<file path="src/rtl/exc_ctrl_n_if.sv">
// Pipeline <-> exception controller bus.
// Inputs to the controller: irq, sync_exc, wb_valid, pc_wb, delay_slot, eret, c0_we/c0_sel/c0_wd.
// Outputs from the controller: c0_rd, flush, e_enter, vector, exl, ipend.
// master = pipeline/core side, slave = exception controller.
interface exc_ctrl_n_if #(
    parameter int unsigned N_IRQ = 6,
    parameter int unsigned W     = 32
);
    logic [N_IRQ-1:0] irq;
    logic [6:0]       sync_exc;
    logic             wb_valid;
    logic [W-1:0]     pc_wb;
    logic             delay_slot;
    logic             eret;
    logic             c0_we;
    logic [2:0]       c0_sel;
    logic [31:0]      c0_wd;
    logic [31:0]      c0_rd;
    logic             flush;
    logic             e_enter;
    logic [W-1:0]     vector;
    logic             exl;
    logic [N_IRQ-1:0] ipend;

    modport master (
        output irq, sync_exc, wb_valid, pc_wb, delay_slot, eret, c0_we, c0_sel, c0_wd,
        input  c0_rd, flush, e_enter, vector, exl, ipend
    );

    modport slave (
        input  irq, sync_exc, wb_valid, pc_wb, delay_slot, eret, c0_we, c0_sel, c0_wd,
        output c0_rd, flush, e_enter, vector, exl, ipend
    );
endinterface

</file>
<file path="src/rtl/exc_ctrl_n.sv">
// Exception / interrupt controller: STATUS, CAUSE, EPC coprocessor-0 state,
// synchronised external interrupts (per-line edge/level), flush and redirect vector.
// Ports: clk, reset_n (async active-low), bus (exc_ctrl_n_if.slave).
// Optional feature macro: EXC_TIMER_EN builds the COUNT/COMPARE timer and TI.
module exc_ctrl_n #(
    parameter int unsigned      N_IRQ     = 6,
    parameter int unsigned      W         = 32,
    parameter logic [N_IRQ-1:0] EDGE_MASK = '0,
    parameter logic [W-1:0]     RST_VEC   = W'(32'h0000_0000),
    parameter logic [W-1:0]     EXC_VEC   = W'(32'h0000_0100)
) (
    input  logic        clk,
    input  logic        reset_n,
    exc_ctrl_n_if.slave bus
);
    localparam int unsigned CODE_W = 5;
    localparam int unsigned IM_LSB = 8;

    localparam logic [2:0] SEL_STATUS  = 3'd0;
    localparam logic [2:0] SEL_CAUSE   = 3'd1;
    localparam logic [2:0] SEL_EPC     = 3'd2;
    localparam logic [2:0] SEL_COUNT   = 3'd3;
    localparam logic [2:0] SEL_COMPARE = 3'd4;

    typedef enum logic {ST_BOOT, ST_RUN} state_t;

    state_t              state, state_nxt;
    logic                boot;
    logic [N_IRQ-1:0]    irq_s1, irq_s2, irq_s3;
    logic [N_IRQ-1:0]    ip_edge, ip, im, w1c;
    logic                ie, exl, imt, bd;
    logic [CODE_W-1:0]   code, exc_code;
    logic [W-1:0]        epc;
    logic                ti;
    logic [31:0]         count, compare;
    logic                int_req, e_enter, c0_wr;
    logic [31:0]         rd;
    logic [W-1:0]        vec;

    // Boot sequencer: one redirect-to-reset-vector cycle after reset
    always_ff @(posedge clk or negedge reset_n) begin
        if (!reset_n) state <= ST_BOOT;
        else          state <= state_nxt;
    end

    always_comb begin
        state_nxt = state;
        boot      = 1'b0;
        case (state)
            ST_BOOT: begin
                boot      = 1'b1;
                state_nxt = ST_RUN;
            end
            default: state_nxt = ST_RUN;
        endcase
    end

    // Two-flop synchroniser plus a third stage for rising-edge detect
    always_ff @(posedge clk or negedge reset_n) begin
        if (!reset_n) begin
            irq_s1 <= '0;
            irq_s2 <= '0;
            irq_s3 <= '0;
        end else begin
            irq_s1 <= bus.irq;
            irq_s2 <= irq_s1;
            irq_s3 <= irq_s2;
        end
    end

    assign c0_wr = bus.c0_we & ~e_enter;
    assign w1c   = (c0_wr && bus.c0_sel == SEL_CAUSE) ? bus.c0_wd[IM_LSB +: N_IRQ] : '0;

    // Edge pending latches: set has priority over software W1C
    always_ff @(posedge clk or negedge reset_n) begin
        if (!reset_n) ip_edge <= '0;
        else          ip_edge <= (ip_edge & ~w1c) | (irq_s2 & ~irq_s3 & EDGE_MASK);
    end

    assign ip = (ip_edge & EDGE_MASK) | (irq_s2 & ~EDGE_MASK);

`ifdef EXC_TIMER_EN
    // Free-running timer; a COMPARE write clears TI even on a coincident match
    always_ff @(posedge clk or negedge reset_n) begin
        if (!reset_n) begin
            count   <= '0;
            compare <= '0;
            ti      <= 1'b0;
        end else begin
            count <= (c0_wr && bus.c0_sel == SEL_COUNT) ? bus.c0_wd : count + 32'd1;
            if (c0_wr && bus.c0_sel == SEL_COMPARE) begin
                compare <= bus.c0_wd;
                ti      <= 1'b0;
            end else if (count == compare) begin
                ti <= 1'b1;
            end
        end
    end
    assign int_req = bus.wb_valid & ie & ~exl & ((|(ip & im)) | (ti & imt));
`else
    assign count   = '0;
    assign compare = '0;
    assign ti      = 1'b0;
    assign int_req = bus.wb_valid & ie & ~exl & (|(ip & im));
`endif

    // Fixed-priority cause encoder: IBE, RI, CpU, BREAK, SYSCALL, OV, DBE, interrupt
    always_comb begin
        exc_code = CODE_W'(0);
        if      (bus.sync_exc[6]) exc_code = CODE_W'(6);
        else if (bus.sync_exc[5]) exc_code = CODE_W'(10);
        else if (bus.sync_exc[4]) exc_code = CODE_W'(11);
        else if (bus.sync_exc[3]) exc_code = CODE_W'(9);
        else if (bus.sync_exc[2]) exc_code = CODE_W'(8);
        else if (bus.sync_exc[1]) exc_code = CODE_W'(12);
        else if (bus.sync_exc[0]) exc_code = CODE_W'(7);
    end

    assign e_enter = ~boot & ((|bus.sync_exc) | int_req);

    // CP0 STATUS/CAUSE/EPC; entry wins over ERET and drops a coincident MTC0
    always_ff @(posedge clk or negedge reset_n) begin
        if (!reset_n) begin
            ie   <= 1'b0;
            exl  <= 1'b0;
            im   <= '0;
            imt  <= 1'b0;
            bd   <= 1'b0;
            code <= '0;
            epc  <= '0;
        end else if (e_enter) begin
            code <= exc_code;
            exl  <= 1'b1;
            if (!exl) begin
                epc <= bus.delay_slot ? bus.pc_wb - W'(4) : bus.pc_wb;
                bd  <= bus.delay_slot;
            end
        end else begin
            if (bus.eret) exl <= 1'b0;
            if (c0_wr && bus.c0_sel == SEL_STATUS) begin
                ie  <= bus.c0_wd[0];
                exl <= bus.c0_wd[1];
                im  <= bus.c0_wd[IM_LSB +: N_IRQ];
                imt <= bus.c0_wd[15];
            end
            if (c0_wr && bus.c0_sel == SEL_EPC) epc <= W'(bus.c0_wd);
        end
    end

    // CP0 read mux; unlisted bits read zero
    always_comb begin
        rd = '0;
        case (bus.c0_sel)
            SEL_STATUS: begin
                rd[0]                = ie;
                rd[1]                = exl;
                rd[IM_LSB +: N_IRQ]  = im;
                rd[15]               = imt;
            end
            SEL_CAUSE: begin
                rd[31]               = bd;
                rd[30]               = ti;
                rd[IM_LSB +: N_IRQ]  = ip;
                rd[6:2]              = code;
            end
            SEL_EPC:     rd = 32'(epc);
            SEL_COUNT:   rd = count;
            SEL_COMPARE: rd = compare;
            default:     rd = '0;
        endcase
    end

    // Redirect target: reset vector while booting, else entry, else ERET return
    always_comb begin
        vec = EXC_VEC;
        if (boot)          vec = RST_VEC;
        else if (e_enter)  vec = EXC_VEC;
        else if (bus.eret) vec = epc;
    end

    assign bus.c0_rd   = rd;
    assign bus.flush   = e_enter | bus.eret | boot;
    assign bus.e_enter = e_enter;
    assign bus.vector  = vec;
    assign bus.exl     = exl;
    assign bus.ipend   = ip;
endmodule

</file>
<file path="src/flat_wrapper.sv">
// flat-port wrapper written by rule: the top's interface ports become plain ports
module exc_ctrl_n_flat 
#(
    parameter int unsigned      N_IRQ     = 6,
    parameter int unsigned      W         = 32,
    parameter logic [N_IRQ-1:0] EDGE_MASK = '0,
    parameter logic [W-1:0]     RST_VEC   = W'(32'h0000_0000),
    parameter logic [W-1:0]     EXC_VEC   = W'(32'h0000_0100)
)
  (clk, reset_n, bus_irq, bus_sync_exc, bus_wb_valid, bus_pc_wb, bus_delay_slot, bus_eret, bus_c0_we, bus_c0_sel, bus_c0_wd, bus_c0_rd, bus_flush, bus_e_enter, bus_vector, bus_exl, bus_ipend);
  exc_ctrl_n_if #(.N_IRQ(N_IRQ), .W(W)) bus_i ();
  input  logic clk;
  input  logic reset_n;
  input wire logic [$bits(bus_i.irq)-1:0] bus_irq;
  input wire logic [$bits(bus_i.sync_exc)-1:0] bus_sync_exc;
  input wire logic [$bits(bus_i.wb_valid)-1:0] bus_wb_valid;
  input wire logic [$bits(bus_i.pc_wb)-1:0] bus_pc_wb;
  input wire logic [$bits(bus_i.delay_slot)-1:0] bus_delay_slot;
  input wire logic [$bits(bus_i.eret)-1:0] bus_eret;
  input wire logic [$bits(bus_i.c0_we)-1:0] bus_c0_we;
  input wire logic [$bits(bus_i.c0_sel)-1:0] bus_c0_sel;
  input wire logic [$bits(bus_i.c0_wd)-1:0] bus_c0_wd;
  output wire logic [$bits(bus_i.c0_rd)-1:0] bus_c0_rd;
  output wire logic [$bits(bus_i.flush)-1:0] bus_flush;
  output wire logic [$bits(bus_i.e_enter)-1:0] bus_e_enter;
  output wire logic [$bits(bus_i.vector)-1:0] bus_vector;
  output wire logic [$bits(bus_i.exl)-1:0] bus_exl;
  output wire logic [$bits(bus_i.ipend)-1:0] bus_ipend;
  assign bus_i.irq = bus_irq;
  assign bus_i.sync_exc = bus_sync_exc;
  assign bus_i.wb_valid = bus_wb_valid;
  assign bus_i.pc_wb = bus_pc_wb;
  assign bus_i.delay_slot = bus_delay_slot;
  assign bus_i.eret = bus_eret;
  assign bus_i.c0_we = bus_c0_we;
  assign bus_i.c0_sel = bus_c0_sel;
  assign bus_i.c0_wd = bus_c0_wd;
  assign bus_c0_rd = bus_i.c0_rd;
  assign bus_flush = bus_i.flush;
  assign bus_e_enter = bus_i.e_enter;
  assign bus_vector = bus_i.vector;
  assign bus_exl = bus_i.exl;
  assign bus_ipend = bus_i.ipend;
  exc_ctrl_n #(.N_IRQ(N_IRQ), .W(W), .EDGE_MASK(EDGE_MASK), .RST_VEC(RST_VEC), .EXC_VEC(EXC_VEC)) u_core (.clk(clk), .reset_n(reset_n), .bus(bus_i));
endmodule
</file>
<file path="config.mk">
export PLATFORM = asap7
export DESIGN_NAME = exc_ctrl_n_flat
export DESIGN_NICKNAME = d
export VERILOG_FILES = /design/src/rtl/exc_ctrl_n_if.sv /design/src/rtl/exc_ctrl_n.sv /design/src/flat_wrapper.sv
export SDC_FILE = /design/constraint.sdc
export NUM_CORES = 1
export LEC_CHECK = 0
export BUFFER_PORTS_ARGS = -buffer_cell BUFx3_ASAP7_75t_R
export CAP_MARGIN = 30
export CORE_MARGIN = 1
export CORE_UTILIZATION = 47
export CORNER = BC
export CTS_CLUSTER_SIZE = 30
export DETAILED_ROUTE_END_ITERATION = 7
export PLACE_DENSITY = 0.74
export REMOVE_ABC_BUFFERS = 1
export SKIP_CTS_REPAIR_TIMING = 1
export SLEW_MARGIN = 15
export SYNTH_ARGS = -nofsm -noshare
export SYNTH_HDL_FRONTEND = slang
export SYNTH_SLANG_ARGS = --single-unit
</file>
<file path="constraint.sdc">
# times in ps, capacitances in fF
create_clock -name clk -period 250 [get_ports clk]
set_clock_uncertainty 10 [all_clocks]
set_input_delay 50 -clock clk [delete_from_list [all_inputs] [get_ports clk]]
set_output_delay 50 -clock clk [all_outputs]
set_load 0.5 [all_outputs]
</file>
== Yosys cells after proc, flatten, opt, wreduce, memory -nomap -nowiden ==
Index checks and enable logic that the tools add are counted.
Storage, ports and cells
  flip-flop bits (word level): 60
  input bits: 86
  output and inout port bits: 73
  logic and storage cells: 61
Operators by class
  add/subtract/negate cells: 1
  eq/ne operators: 3
  muxes and demuxes: 26
  bitwise logic cells: 11
  reduce and logical (&&, ||, !) cells: 10
Operators with widths (count)
  32-bit two-way mux: 7
  32-bit by 3-bit subtractor with 32-bit output, second input constant: 1
  5-bit two-way mux: 6
  6-bit one-hot mux with 3 select lines: 1
  14-bit two-way mux: 1
  5-bit one-hot mux with 2 select lines: 1
  2-bit one-hot mux with 2 select lines: 2
  7-bit OR reduction: 1
  6-bit bitwise AND: 1
  1-bit two-way mux: 6
  2-bit AND reduction: 3
  6-bit OR reduction: 1
  1-bit bitwise AND: 5
  3-bit by 1-bit equality test with 1-bit output, second input constant: 1
  3-bit by 2-bit equality test with 1-bit output, second input constant: 1
  3-bit zero test: 1
  3-bit two-way mux: 1
  1-bit OR: 3
  3-bit nonzero test: 1
  1-bit logical AND: 2
  2-bit inequality test, second input constant: 1
  1-bit inverter: 2
  1-bit one-hot mux with 2 select lines: 1
  2-bit nonzero test: 1

== Longest topological paths before layout ==
Gate-level depths: netlist (run 1).
  depth after elaboration: 10
  gate-level depth with buffers: 9
  mapped depth without buffers: 7

== Worst setup path after synthesis (run 1) ==
Ideal clock, no wire load.
  path kind: in2out
  start: input bus_sync_exc[3]
  end: output bus_flush
  arrival: 202.3 ps
  slack: -12.3 ps
  stages on the path: 6
  cells stage by stage: OR5x1 -> OR3x1 -> AO21x2 -> BUFx2 -> BUFx2 -> OR3x1
On the way
  cells in the longest elaborated chain, start to end: 5
RTL lines
  from (decl): RTL line flat_wrapper.sv:15  | input wire logic [$bits(bus_i.sync_exc)-1:0] bus_sync_exc;
  7-bit OR reduction: RTL line exc_ctrl_n.sv:119  | assign e_enter = ~boot & ((|bus.sync_exc) | int_req);
  1-bit OR: RTL line exc_ctrl_n.sv:119
  1-bit bitwise AND: RTL line exc_ctrl_n.sv:119
  1-bit OR (2 in series): RTL line exc_ctrl_n.sv:182  | assign bus.flush = e_enter | bus.eret | boot;
  to (decl): RTL line flat_wrapper.sv:24  | output wire logic [$bits(bus_i.flush)-1:0] bus_flush;
No other way between the ends.

== Worst setup path in the final report (run 1) ==
  start: register u_core.irq_s2[4], in the netlist u_core.bus.ipend[4]
  end: output bus_vector[23]
On the way
  cells in the longest elaborated chain, start to end: 7
RTL lines
  from (decl): RTL line exc_ctrl_n.sv:29  | logic [N_IRQ-1:0] irq_s1, irq_s2, irq_s3;
  from (signal assigned): RTL line exc_ctrl_n.sv:66  | irq_s2 <= irq_s1;
  6-bit bitwise AND: RTL line exc_ctrl_n.sv:104  | assign int_req = bus.wb_valid & ie & ~exl & (|(ip & im));
  6-bit OR reduction: RTL line exc_ctrl_n.sv:104
  1-bit bitwise AND: RTL line exc_ctrl_n.sv:104
  1-bit OR: RTL line exc_ctrl_n.sv:119
  1-bit bitwise AND: RTL line exc_ctrl_n.sv:119
  32-bit two-way mux: RTL line exc_ctrl_n.sv:177  | else if (e_enter) vec = EXC_VEC;
  32-bit two-way mux: RTL line exc_ctrl_n.sv:176  | if (boot) vec = RST_VEC;
  to (decl): RTL line flat_wrapper.sv:26  | output wire logic [$bits(bus_i.vector)-1:0] bus_vector;
No other way between the ends.

==> results of run 1 <==
[registers in the layout (all words and copies together) (netlist names)]
| register | count |
|---|---|
| u_core.bd | 1 |
| u_core.bus.exl | 1 |
| u_core.bus.ipend | 6 |
| u_core.code | 4 |
| u_core.epc | 32 |
| u_core.ie | 1 |
| u_core.im | 6 |
| u_core.imt | 1 |
| u_core.irq_s1 | 6 |
| u_core.state | 1 |
[stage by stage]
step | total power [µW] | area, µm² | util, %
3_3_place_gp | 767 | 81.6 | 65.3
4_1_cts | 1070 | 83.4 | 66.8
3_5_place_dp | 772 | 81.6 | 65.3
6_report | 1070 | 84.5 | 67.7
2_1_floorplan | 630 | 60.5 | -
5_1_grt | 1110 | 84.5 | 67.7
[worst max path at each step]
| stage | end | slack, ps | cells past startpoint |
|---|---|---|---|
| after detailed placement | bus_vector[23] | -32 | 8 |
| after floorplan | bus_vector[0] | -81 | 5 |
| after global routing | bus_vector[29] | -49 | 7 |
| after CTS | bus_vector[16] | -50 | 7 |
| after global placement | bus_vector[21] | -31 | 8 |
| final | bus_vector[23] | -43 | 7 |
[synth_stat cells (all sizes together)]
master / n
XOR2: 1
OA21: 14
OA22: 6
OR2: 3
AND4: 3
AOI211: 2
INV: 44
DFFASRHQN: 59
TIEHI: 1
OR4: 20
OA211: 5
AO21: 32
OAI22: 8
OAI21: 32
OR3: 43
BUF: 32
AOI21: 12
XNOR2: 22
AND3: 23
AO32: 11
NAND2: 14
OR5: 10
AND2: 7
NOR2: 51
[logic make-up after synthesis]
family,count (synthesis),synth area share (%)
AOI/OAI and AO/OA,122,22.6
xor gates and xnor gates,23,6.24
buffers and inverters,76,7.28
DFF,59,37.1
other,1,0.0725
and+or+nand+nor,174,26.7
[metal layers]
layer	routed length [µm]	vias to the layer above	share of wire, %	track usage, %
M3	794	466	47	22.1
M5	121	0	7.2	5.75
M4	205	120	12	3.71
M6	0	0	0	0
M1	-	2052	-	-
M7	0	-	0	0
M2	570	2950	34	25.4
[critical path, stage by stage, from the launching register on]
cell and delay (ps):
DFFASRHQNx1 49, OAI22x1 11, OR3x1 24, AO21x2 21
OR3x2 31, BUFx6f 21, NOR2x1 10, BUFx3 13
[area by class of cell]
type,count,area [µm²],area share [%]
Inverter,44,1.95,2.31
Sequential cell,59,22.4,26.5
Clock inverter,3,0.233,0.276
Clock buffer,13,1.57,1.86
Tap cell,82,2.39,2.83
Multi-Input combinational cell,319,33.5,39.7
Timing Repair Buffer,222,19.9,23.5
Tie cell,60,2.62,3.10
[power groups by stage]
stage	Clock, µW	Sequential [µW]	Combinational (µW)
final	300	433	340
after global routing	313	437	355
after CTS	300	434	333
after detailed placement	0	440	332
after global placement	0	440	327
after floorplan	0	436	194
==> summary.txt, run 1 <==
Timing
  • Final count of hold timing violations: 0
  • Fmax: 3410 MHz
  • Fin Hold WS: 2.57 ps
  • Final period utilization: 117%
  • Setup WS post-layout: -42.9 ps
  • Final setup fails: 34
  • RSZ-0062 raised after global routing: yes
  • Setup TNS: -1339 ps
  • Count of final max-slew check failures: 0
  • Worst rel slew slack: 56.1%
  • Worst Tran Pin Value: 140 ps
  • Tmin final: 293 ps

Power
  • Power Dens Cells: 12700 nW/µm²
  • Cell Int Power: 718 µW
  • Leak: 0.0495 µW
  • NetSw: 355 µW
  • Sequential share of power: 40.4%
  • Combinational share of power: 31.7%
  • VDD IR max: 6.42 mV
  • Net Sw Frac: 33.1%
  • Share of total power in the clock network: 28.0%

Synth
  • Post-synth cell types: 33
  • Syn_area_per_cell: 0.133 µm²
  • Top cell type's share of synthesized area: 37.1%
  • Synth top area cells: DFFASRHQNx1, NOR2x1, OAI21x1
  • Area leader, netlist: DFFASRHQNx1
  • Register bit total from synthesis: 59
  • Number of synthesis warnings: 1
  • Seq/Total Area, Yosys: 37.1%
  • Post-Syn Area: 60.3 µm²
  • Cells after synthesis: 455

Worst setup path
  • R2R Setup Slk: 4 ps
  • Crit start category: register
  • Critical Setup Path Class: reg -> out
  • Setup crit end kind: output pin
  • Crit path arrival time: 233 ps
  • Data required, critical path: 190 ps
  • Setup crit start: u_core.bus.ipend[4]
  • Worst flop-to-flop path startpoint: u_core.ie
  • Worst Reg-to-Reg Cells: 8
  • Reg2reg end: u_core.epc[17]
  • Crit-path max FO: 12

Route
  • Drt drc: 0
  • Iter 0 DRT Violations: 94
  • Final WL: 1690 µm
  • First-pass iteration count of the detailed router: 4
  • Wire length per cell: 2.11 µm
  • Via-to-Cell Ratio: 6.97
  • DRT antenna net count: 0
  • Via count: 5588

Cells and area
  • Final net count: 801
  • Ant diodes: 0
  • Finished Layout Cells: 802
  • Layout area overhead: 40.2%
  • Commonest non-fill, non-tap cell in the layout: BUFx3
  • Commonest cells after routing, fill and taps aside: BUFx3, TIEHIx1, DFFASRHQNx1
  • Fillers: 736
  • Share of layout cells above drive strength 1: 42.4%

Floorplanning
  • Starting Density: 48.3%
  • Die ar.: 178 µm²
  • Core Area: 125 µm²
  • IO Pins: 159
  • Die W: 13.3 µm
  • Die height: 13.3 µm
  • # rows: 41

Worst hold path
  • Worst hold path cell count: 2
  • Min-delay worst type: in -> reg
  • Hold path startpoint: bus_irq[2]
  • Hold Path Sink: u_core.irq_s1[2]

Place
  • I/O Buffers: 158
  • Pre-CTS setup slack: -32.2 ps
  • Post-DP HPWL: 1330 µm
  • Final RePlAce weighted congestion: 0.550
  • Total placed cells including tap cells: 774

Clocking
  • # clock sinks: 59
  • CTS buffer count: 9
  • CTS tree: built
  • CTS Buffer Depth: 2
  • CTS root buf: BUFx4
  • H-tree levels: 3
  • Worst-Skew Late Latency: 46 ps
  • Clk pin slew, worst setup/hold paths: 17 ps

GRT
  • Congestion Overflow GR: 0
  • Total GRT Usage: 11.5%
  • First-pass GRT wire length: 2620 µm
  • Pin count of the biggest net entering global routing: 60
  • Vias in the first global route: 5309

Run status
  • Failing checks: setup timing
  • Outcome: complete, but fails checks

Job
  • MaxCap Viol Count: 0
(Power assumes the default switching activity.)
==> run 2: changes to the inputs <==
--- a/config.mk
+++ b/config.mk
@@ -7,8 +7,10 @@
 export LEC_CHECK = 0
 export BUFFER_PORTS_ARGS = -buffer_cell BUFx3_ASAP7_75t_R
 export CAP_MARGIN = 30
+export CELL_PAD_IN_SITES_DETAIL_PLACEMENT = 1
+export CELL_PAD_IN_SITES_GLOBAL_PLACEMENT = 1
 export CORE_MARGIN = 1
-export CORE_UTILIZATION = 47
+export CORE_UTILIZATION = 36
 export CORNER = BC
 export CTS_CLUSTER_SIZE = 30
 export DETAILED_ROUTE_END_ITERATION = 7
==> run 2 against run 1 <==
The run still ends with setup timing unresolved. First-iteration DRC count rose by 2.1%. Critical path depth unchanged. Count of clock-buffer cells in the layout did not move. Combinational power increased by 4%. Fmax shrank 1.3%. Sequential power hardly changed. Sequential cell count unchanged. Wire length grew 14%. Die area up 26%. Clock power about the same. Critical path type unchanged. Largest cell class unchanged.
==> summary.txt, run 2 (synthesis gave the netlist of run 1 again) <==
Cells and area
  • Ant diodes: 0 (unchanged)
  • Reg with most FFs: u_core.epc
  • Fillers: 1198 (+63%)
  • Layout area overhead: 44.2%
  • Commonest cells after routing, fill and taps aside: BUFx3, TIEHIx1, DFFASRHQNx1
  • Final net count: 814 (+1.6%)
  • Finished Layout Cells: 827 (+3.1%)
  • Share of layout cells above drive strength 1: 44.6% (+2.3 points)
  • Commonest non-fill, non-tap cell in the layout: BUFx3
  • Largest register FFs: 32 (unchanged)

Timing
  • RSZ-0062 raised after global routing: yes
  • Final count of hold timing violations: 0 (unchanged)
  • Count of final max-slew check failures: 0 (unchanged)
  • Tmin final: 297 ps (+4.00 ps)
  • Worst Tran Pin Value: 57.0 ps (-83.5 ps)
  • Fmax: 3370 MHz (-1.3%)
  • Worst rel slew slack: 82.2% (+26 points)
  • Setup WS post-layout: -46.9 ps (-4.00 ps)
  • Final setup fails: 34 (unchanged)
  • Final period utilization: 119% (+1.6 points)
  • Fin Hold WS: 2.70 ps (+0.131 ps)

Power
  • Share of total power in the clock network: 27.6% (-0.4 points)
  • Combinational share of power: 32.4% (+0.7 points)
  • Power Dens Cells: 12500 nW/µm² (-1.2%)
  • Leak: 0.0515 µW (+4.1%)
  • NetSw: 365 µW (+2.8%)
  • Cell Int Power: 726 µW (+1.0%)
  • Sequential share of power: 40.0% (-0.4 points)
  • VDD IR max: 4.52 mV (-30%)
  • PnR Total Power: 1090 µW (+1.6%)
  • Net Sw Frac: 33.4% (+0.39 points)

GRT
  • Congestion Overflow GR: 0 (unchanged)
  • First-pass GRT wire length: 2920 µm (+11%)
  • Vias in the first global route: 5485 (+3.3%)
  • Total GRT Usage: 10.3% (-1.2 points)
  • Pin count of the biggest net entering global routing: 60 (unchanged)

Worst setup path
  • Crit-path max FO: 10 (-2)
  • R2R Setup Slk: 5 ps (about the same)
  • Cell Chain, Critical Path: OAI22x1 > OR3x1 > AO21x2 > OR3x2 > BUFx10 > NOR2x2 > BUFx3
  • Reg2reg end: u_core.epc[25]
  • Worst Reg-to-Reg Cells: 8 (unchanged)
  • Crit start category: register
  • Critical Setup Path Class: reg -> out
  • Critical path's top delay family: simple AND/OR/NAND/NOR gates
  • Data required, critical path: 190 ps (about the same)
  • Crit path arrival time: 237 ps (+4 ps)
  • CP peak stage delay: 46 ps (-3 ps)
  • Worst flop-to-flop path startpoint: u_core.im[5]
  • Setup crit end kind: output pin
  • CP max stage cell: DFFASRHQNx1
  • Critical path buffers and inverters: 2 (unchanged)

Clocking
  • CTS tree: built
  • # clock sinks: 59 (unchanged)
  • H-tree levels: 3 (unchanged)
  • Worst-Skew Late Latency: 46 ps (about the same)
  • CTS Buffer Depth: 2 (unchanged)
  • CTS buffer count: 9 (unchanged)
  • Clk pin slew, worst setup/hold paths: 16 ps (about the same)
  • CTS root buf: BUFx4

Route
  • M3 WL: 908 µm (+14%)
  • First-pass iteration count of the detailed router: 4 (unchanged)
  • Routed wl M4: 186 µm (-9.3%)
  • Final WL: 1920 µm (+14%)
  • Via-to-Cell Ratio: 6.81 (-2.2%)
  • Wire length per cell: 2.32 µm (+10%)
  • DRT antenna net count: 0 (unchanged)
  • Drt drc: 0 (unchanged)
  • Post-route M2 wirelength: 693 µm (+22%)
  • Via count: 5635 (+0.84%)
  • Iter 0 DRT Violations: 96 (+2.1%)

Floorplanning
  • Die height: 14.9 µm (+12%)
  • Core Area: 164 µm² (+31%)
  • Die W: 14.9 µm (+12%)
  • Starting Density: 36.8% (-11 points)
  • Die ar.: 223 µm² (+26%)
  • IO Pins: 159 (unchanged)
  • # rows: 47 (+15%)

Place
  • Pre-CTS setup slack: -35.3 ps (-3.10 ps)
  • Total placed cells including tap cells: 793 (+2.5%)
  • Final RePlAce weighted congestion: 0.583 (+6.0%)
  • I/O Buffers: 158 (unchanged)
  • Post-DP HPWL: 1490 µm (+12%)

Worst hold path
  • Hold path startpoint: bus_irq[5]
  • Hold Path Sink: u_core.irq_s1[5]
  • Min-delay worst type: in -> reg
  • Worst hold path cell count: 2 (unchanged)

Run status
  • Failing checks: setup timing
  • Outcome: complete, but fails checks

Job
  • MaxCap Viol Count: 0 (unchanged)
run 2: cell count changes in the layout (fill, tap and decap cells not counted):
cell / before / now
BUFx2: 9 / 11
BUFx4f: 1 / 0
BUFx16f: 0 / 1
BUFx6f: 7 / 11
NOR2x1: 50 / 41
NOR2x2: 1 / 10
BUFx3: 205 / 212
run 2: area by class of cell:
cell class	instances	area, µm²	area share (%)
clock buffers	13	1.57	1.81
well taps	94	2.74	3.15
inverters	44	1.95	2.25
tie cells	60	2.62	3.02
clock inverters	3	0.233	0.268
repair buffers	235	21.4	24.6
multi-input cells	319	34.1	39.2
flip-flops and latches	59	22.4	25.7
run 2: per-layer routing:
metal / GRT usage (%) / share of wire (%) / up-vias
M7: 0 / 0 / -
M6: 0 / 0 / 0
M5: 4.78 / 6.9 / 2
M4: 3.04 / 9.7 / 121
M3: 20.2 / 47 / 383
M2: 22.3 / 36 / 3051
M1: - / - / 2078
run 2: power by group through the flow:
| stage | sequential (µW) | clock (µW) | combinational [µW] |
|---|---|---|---|
| after detailed placement | 439 | 0 | 344 |
| after global placement | 438 | 0 | 338 |
| after CTS | 433 | 302 | 346 |
| after floorplan | 436 | 0 | 194 |
| final | 436 | 301 | 354 |
| after global routing | 440 | 315 | 369 |
run 2: per-stage QoR:
step | instance area, µm² | util [%] | setup TNS [ps]
6_report | 87.0 | 53.1 | -1430
5_1_grt | 87.0 | 53.1 | -1678
4_1_cts | 84.4 | 51.5 | -1570
3_5_place_dp | 82.6 | 50.4 | -2261
3_3_place_gp | 82.6 | 50.4 | -2152
2_1_floorplan | 60.5 | - | -4906
run 2: worst max-delay path by stage:
stage / from / to / cells after the start
after floorplan: bus_sync_exc[3] / bus_vector[0] / 5
after global placement: bus_sync_exc[3] / u_core.epc[1] / 8
after detailed placement: bus_sync_exc[3] / u_core.epc[2] / 9
after CTS: u_core.im[5] / bus_vector[16] / 7
after global routing: u_core.im[1] / bus_vector[25] / 7
final: u_core.im[5] / bus_vector[22] / 7
run 2: worst reg2reg max path: cells and delay by family (launching register included):
kind	cells	stage delay, ps
AOI/OAI and AO/OA	3	54
buffers and inverters	2	47
DFF	1	46
and+or+nand+nor	3	74
==> run 3: changes to the inputs <==
==> constraint.sdc (replaced) <==
# times in ps, capacitances in fF
create_clock -name clk -period 240 [get_ports clk]
set_clock_uncertainty 10 [all_clocks]
set_input_delay 48 -clock clk [delete_from_list [all_inputs] [get_ports clk]]
set_output_delay 48 -clock clk [all_outputs]
set_load 0.5 [all_outputs]
==> run 3 against run 2 <==
The run still ends with setup timing unresolved. Utilization is 0.95 points higher. Sequential share of layout area is 0.45 points lower. Worst setup slack got worse by 6.0 ps. Clock power increased by 2%. Critical endpoint unchanged. Largest cell class unchanged.
==> summary.txt, run 3 (synthesis gave the netlist of run 1 again) <==
Place
  • Total placed cells including tap cells: 809 (+2.0%)
  • Final RePlAce weighted congestion: 0.594 (+1.9%)
  • Post-DP HPWL: 1530 µm (+2.4%)
  • I/O Buffers: 158 (unchanged)
  • Placed cell areas: 84.3 µm² (+2.0%)

Floorplanning
  • IO Pins: 159 (unchanged)
  • Die ar.: 223 µm² (unchanged)
  • Starting Density: 36.8% (unchanged)
  • Die W: 14.9 µm (unchanged)
  • # rows: 47 (unchanged)
  • Core Area: 164 µm² (unchanged)
  • Die height: 14.9 µm (unchanged)

Clocking
  • Worst-Skew Late Latency: 47 ps (about the same)
  • CTS buffer count: 9 (unchanged)
  • CTS Buffer Depth: 2 (unchanged)
  • CTS root buf: BUFx4
  • H-tree levels: 3 (unchanged)
  • CTS tree: built
  • # clock sinks: 59 (unchanged)
  • Clk pin slew, worst setup/hold paths: 16 ps (about the same)

Timing
  • RSZ-0062 raised after global routing: yes
  • Worst Tran Pin Value: 152 ps (+95.1 ps)
  • Tmin final: 293 ps
  • Fmax: 3410 MHz
  • Final setup fails: 34 (unchanged)
  • Worst rel slew slack: 52.5% (-30 points)
  • Fin Hold WS: 3.48 ps (+0.779 ps)
  • Setup WS post-layout: -52.9 ps (-6.02 ps)
  • Count of final max-slew check failures: 0 (unchanged)
  • Final period utilization: 122%
  • Final count of hold timing violations: 0 (unchanged)

GRT
  • Pin count of the biggest net entering global routing: 60 (unchanged)
  • Vias in the first global route: 5508 (+0.42%)
  • Congestion Overflow GR: 0 (unchanged)
  • First-pass GRT wire length: 2930 µm (+0.41%)
  • Total GRT Usage: 10.4% (+0.16 points)

Worst hold path
  • Min-delay worst type: in -> reg
  • Worst hold path cell count: 3 (+1)

Worst setup path
  • Critical path's top delay family: simple AND/OR/NAND/NOR gates
  • CP peak stage delay: 47 ps (about the same)
  • Worst Reg-to-Reg Cells: 8 (unchanged)
  • CP max stage cell: DFFASRHQNx1
  • Setup crit end kind: output pin
  • Critical Setup Path Class: reg -> out
  • Crit start category: register
  • Crit-path max FO: 9 (-1)
  • Cell Chain, Critical Path: OAI22x1 > OR3x1 > AO21x2 > OR3x2 > BUFx4f > NOR2x1 > BUFx3
  • WP depth: 7 (unchanged)
  • Data required, critical path: 182 ps (-8 ps)
  • Crit path arrival time: 235 ps (-2 ps)
  • Critical path buffers and inverters: 2 (unchanged)

Power
  • PnR Total Power: 1140 µW (+4.5%)
  • VDD IR max: 3.41 mV (-24%)
  • Power Dens Cells: 12900 nW/µm² (+2.7%)
  • Leak: 0.0532 µW (+3.2%)

Route
  • Via count: 5743 (+1.9%)
  • DRT antenna net count: 0 (unchanged)
  • Wire length per cell: 2.32 µm (about the same)
  • Via-to-Cell Ratio: 6.79 (-0.37%)
  • Drt drc: 0 (unchanged)
  • First-pass iteration count of the detailed router: 4 (unchanged)
  • Final WL: 1970 µm (+2.3%)
  • Iter 0 DRT Violations: 142 (+48%)

Cells and area
  • Share of layout cells above drive strength 1: 44.8% (+0.20 points)
  • Reg with most FFs: u_core.epc
  • Fillers: 1204 (+0.50%)
  • Design area: 88.5 µm² (+1.8%)
  • Final net count: 834 (+2.5%)
  • Largest register FFs: 32 (unchanged)
  • Commonest cells after routing, fill and taps aside: BUFx3, TIEHIx1, DFFASRHQNx1
  • Layout area overhead: 46.8%
  • Commonest non-fill, non-tap cell in the layout: BUFx3
  • Ant diodes: 0 (unchanged)
  • Finished Layout Cells: 846 (+2.3%)

Job
  • MaxCap Viol Count: 0 (unchanged)

Run status
  • Failing checks: setup timing
  • Outcome: complete, but fails checks
run 3: cell types whose count changed in the layout (fill, tap and decap cells not counted), moves of 2 or more:
| cell | change |
|---|---|
| NOR2x1 | +9 |
| BUFx3 | +15 |
| NOR2x2 | -9 |
| BUFx4f | +2 |
| AND2x2 | -5 |
| AND2x4 | +5 |
| BUFx2 | +3 |
run 3: where the power goes:
group          internal (µW)  total [µW]  switching [µW]
Clock                    167         307             141
Sequential               390         451            61.6
Combinational            211         381             170
run 3: area by class of cell:
class / count / area (µm²) / share of cell area [%]
clock inverters: 1 / 0.0729 / 0.0823
multi-input cells: 319 / 33.9 / 38.3
flip-flops and latches: 59 / 22.4 / 25.3
repair buffers: 255 / 23.2 / 26.2
tie cells: 60 / 2.62 / 2.96
clock buffers: 14 / 1.65 / 1.86
well taps: 94 / 2.74 / 3.10
inverters: 44 / 1.95 / 2.21
run 3: through the flow:
stage / setup slack, ps / setup TNS [ps] / util, %
floorplan: -86.6 / -5504 / -
global placement: -39.0 / -2176 / 51.5
detailed placement: -39.5 / -2189 / 51.5
CTS: -58.9 / -1908 / 52.5
global route: -61.4 / -1972 / 54.1
finish: -52.9 / -1656 / 54.1
run 3: tightest hold or removal path: stages:
cell and delay, ps:
BUFx3 11, AOI21x1 8, OAI21x1 6
run 3: worst paths after layout:
kind / start / end / slack, ps
setup / recovery: u_core.im[5] / bus_vector[22] / -53
hold / removal: bus_c0_wd[3] / u_core.epc[3] / 3
setup reg to reg: u_core.im[5] / u_core.epc[23] / 4
hold reg to reg: u_core.irq_s1[5] / u_core.bus.ipend[5] / 21
max in group asynchronous: reset_n / u_core.bd / 171
min in group asynchronous: reset_n / u_core.irq_s1[1] / 7
run 3: metal layers:
layer | GRT usage [%] | wire length, µm | part of all wire, % | up-vias
M1 | - | - | - | 2118
M2 | 22.2 | 698 | 36 | 3098
M3 | 20.6 | 944 | 48 | 402
M4 | 3.16 | 183 | 9.3 | 125
M5 | 5.30 | 140 | 7.1 | 0
M6 | 0 | 0 | 0 | 0
M7 | 0 | 0 | 0 | -
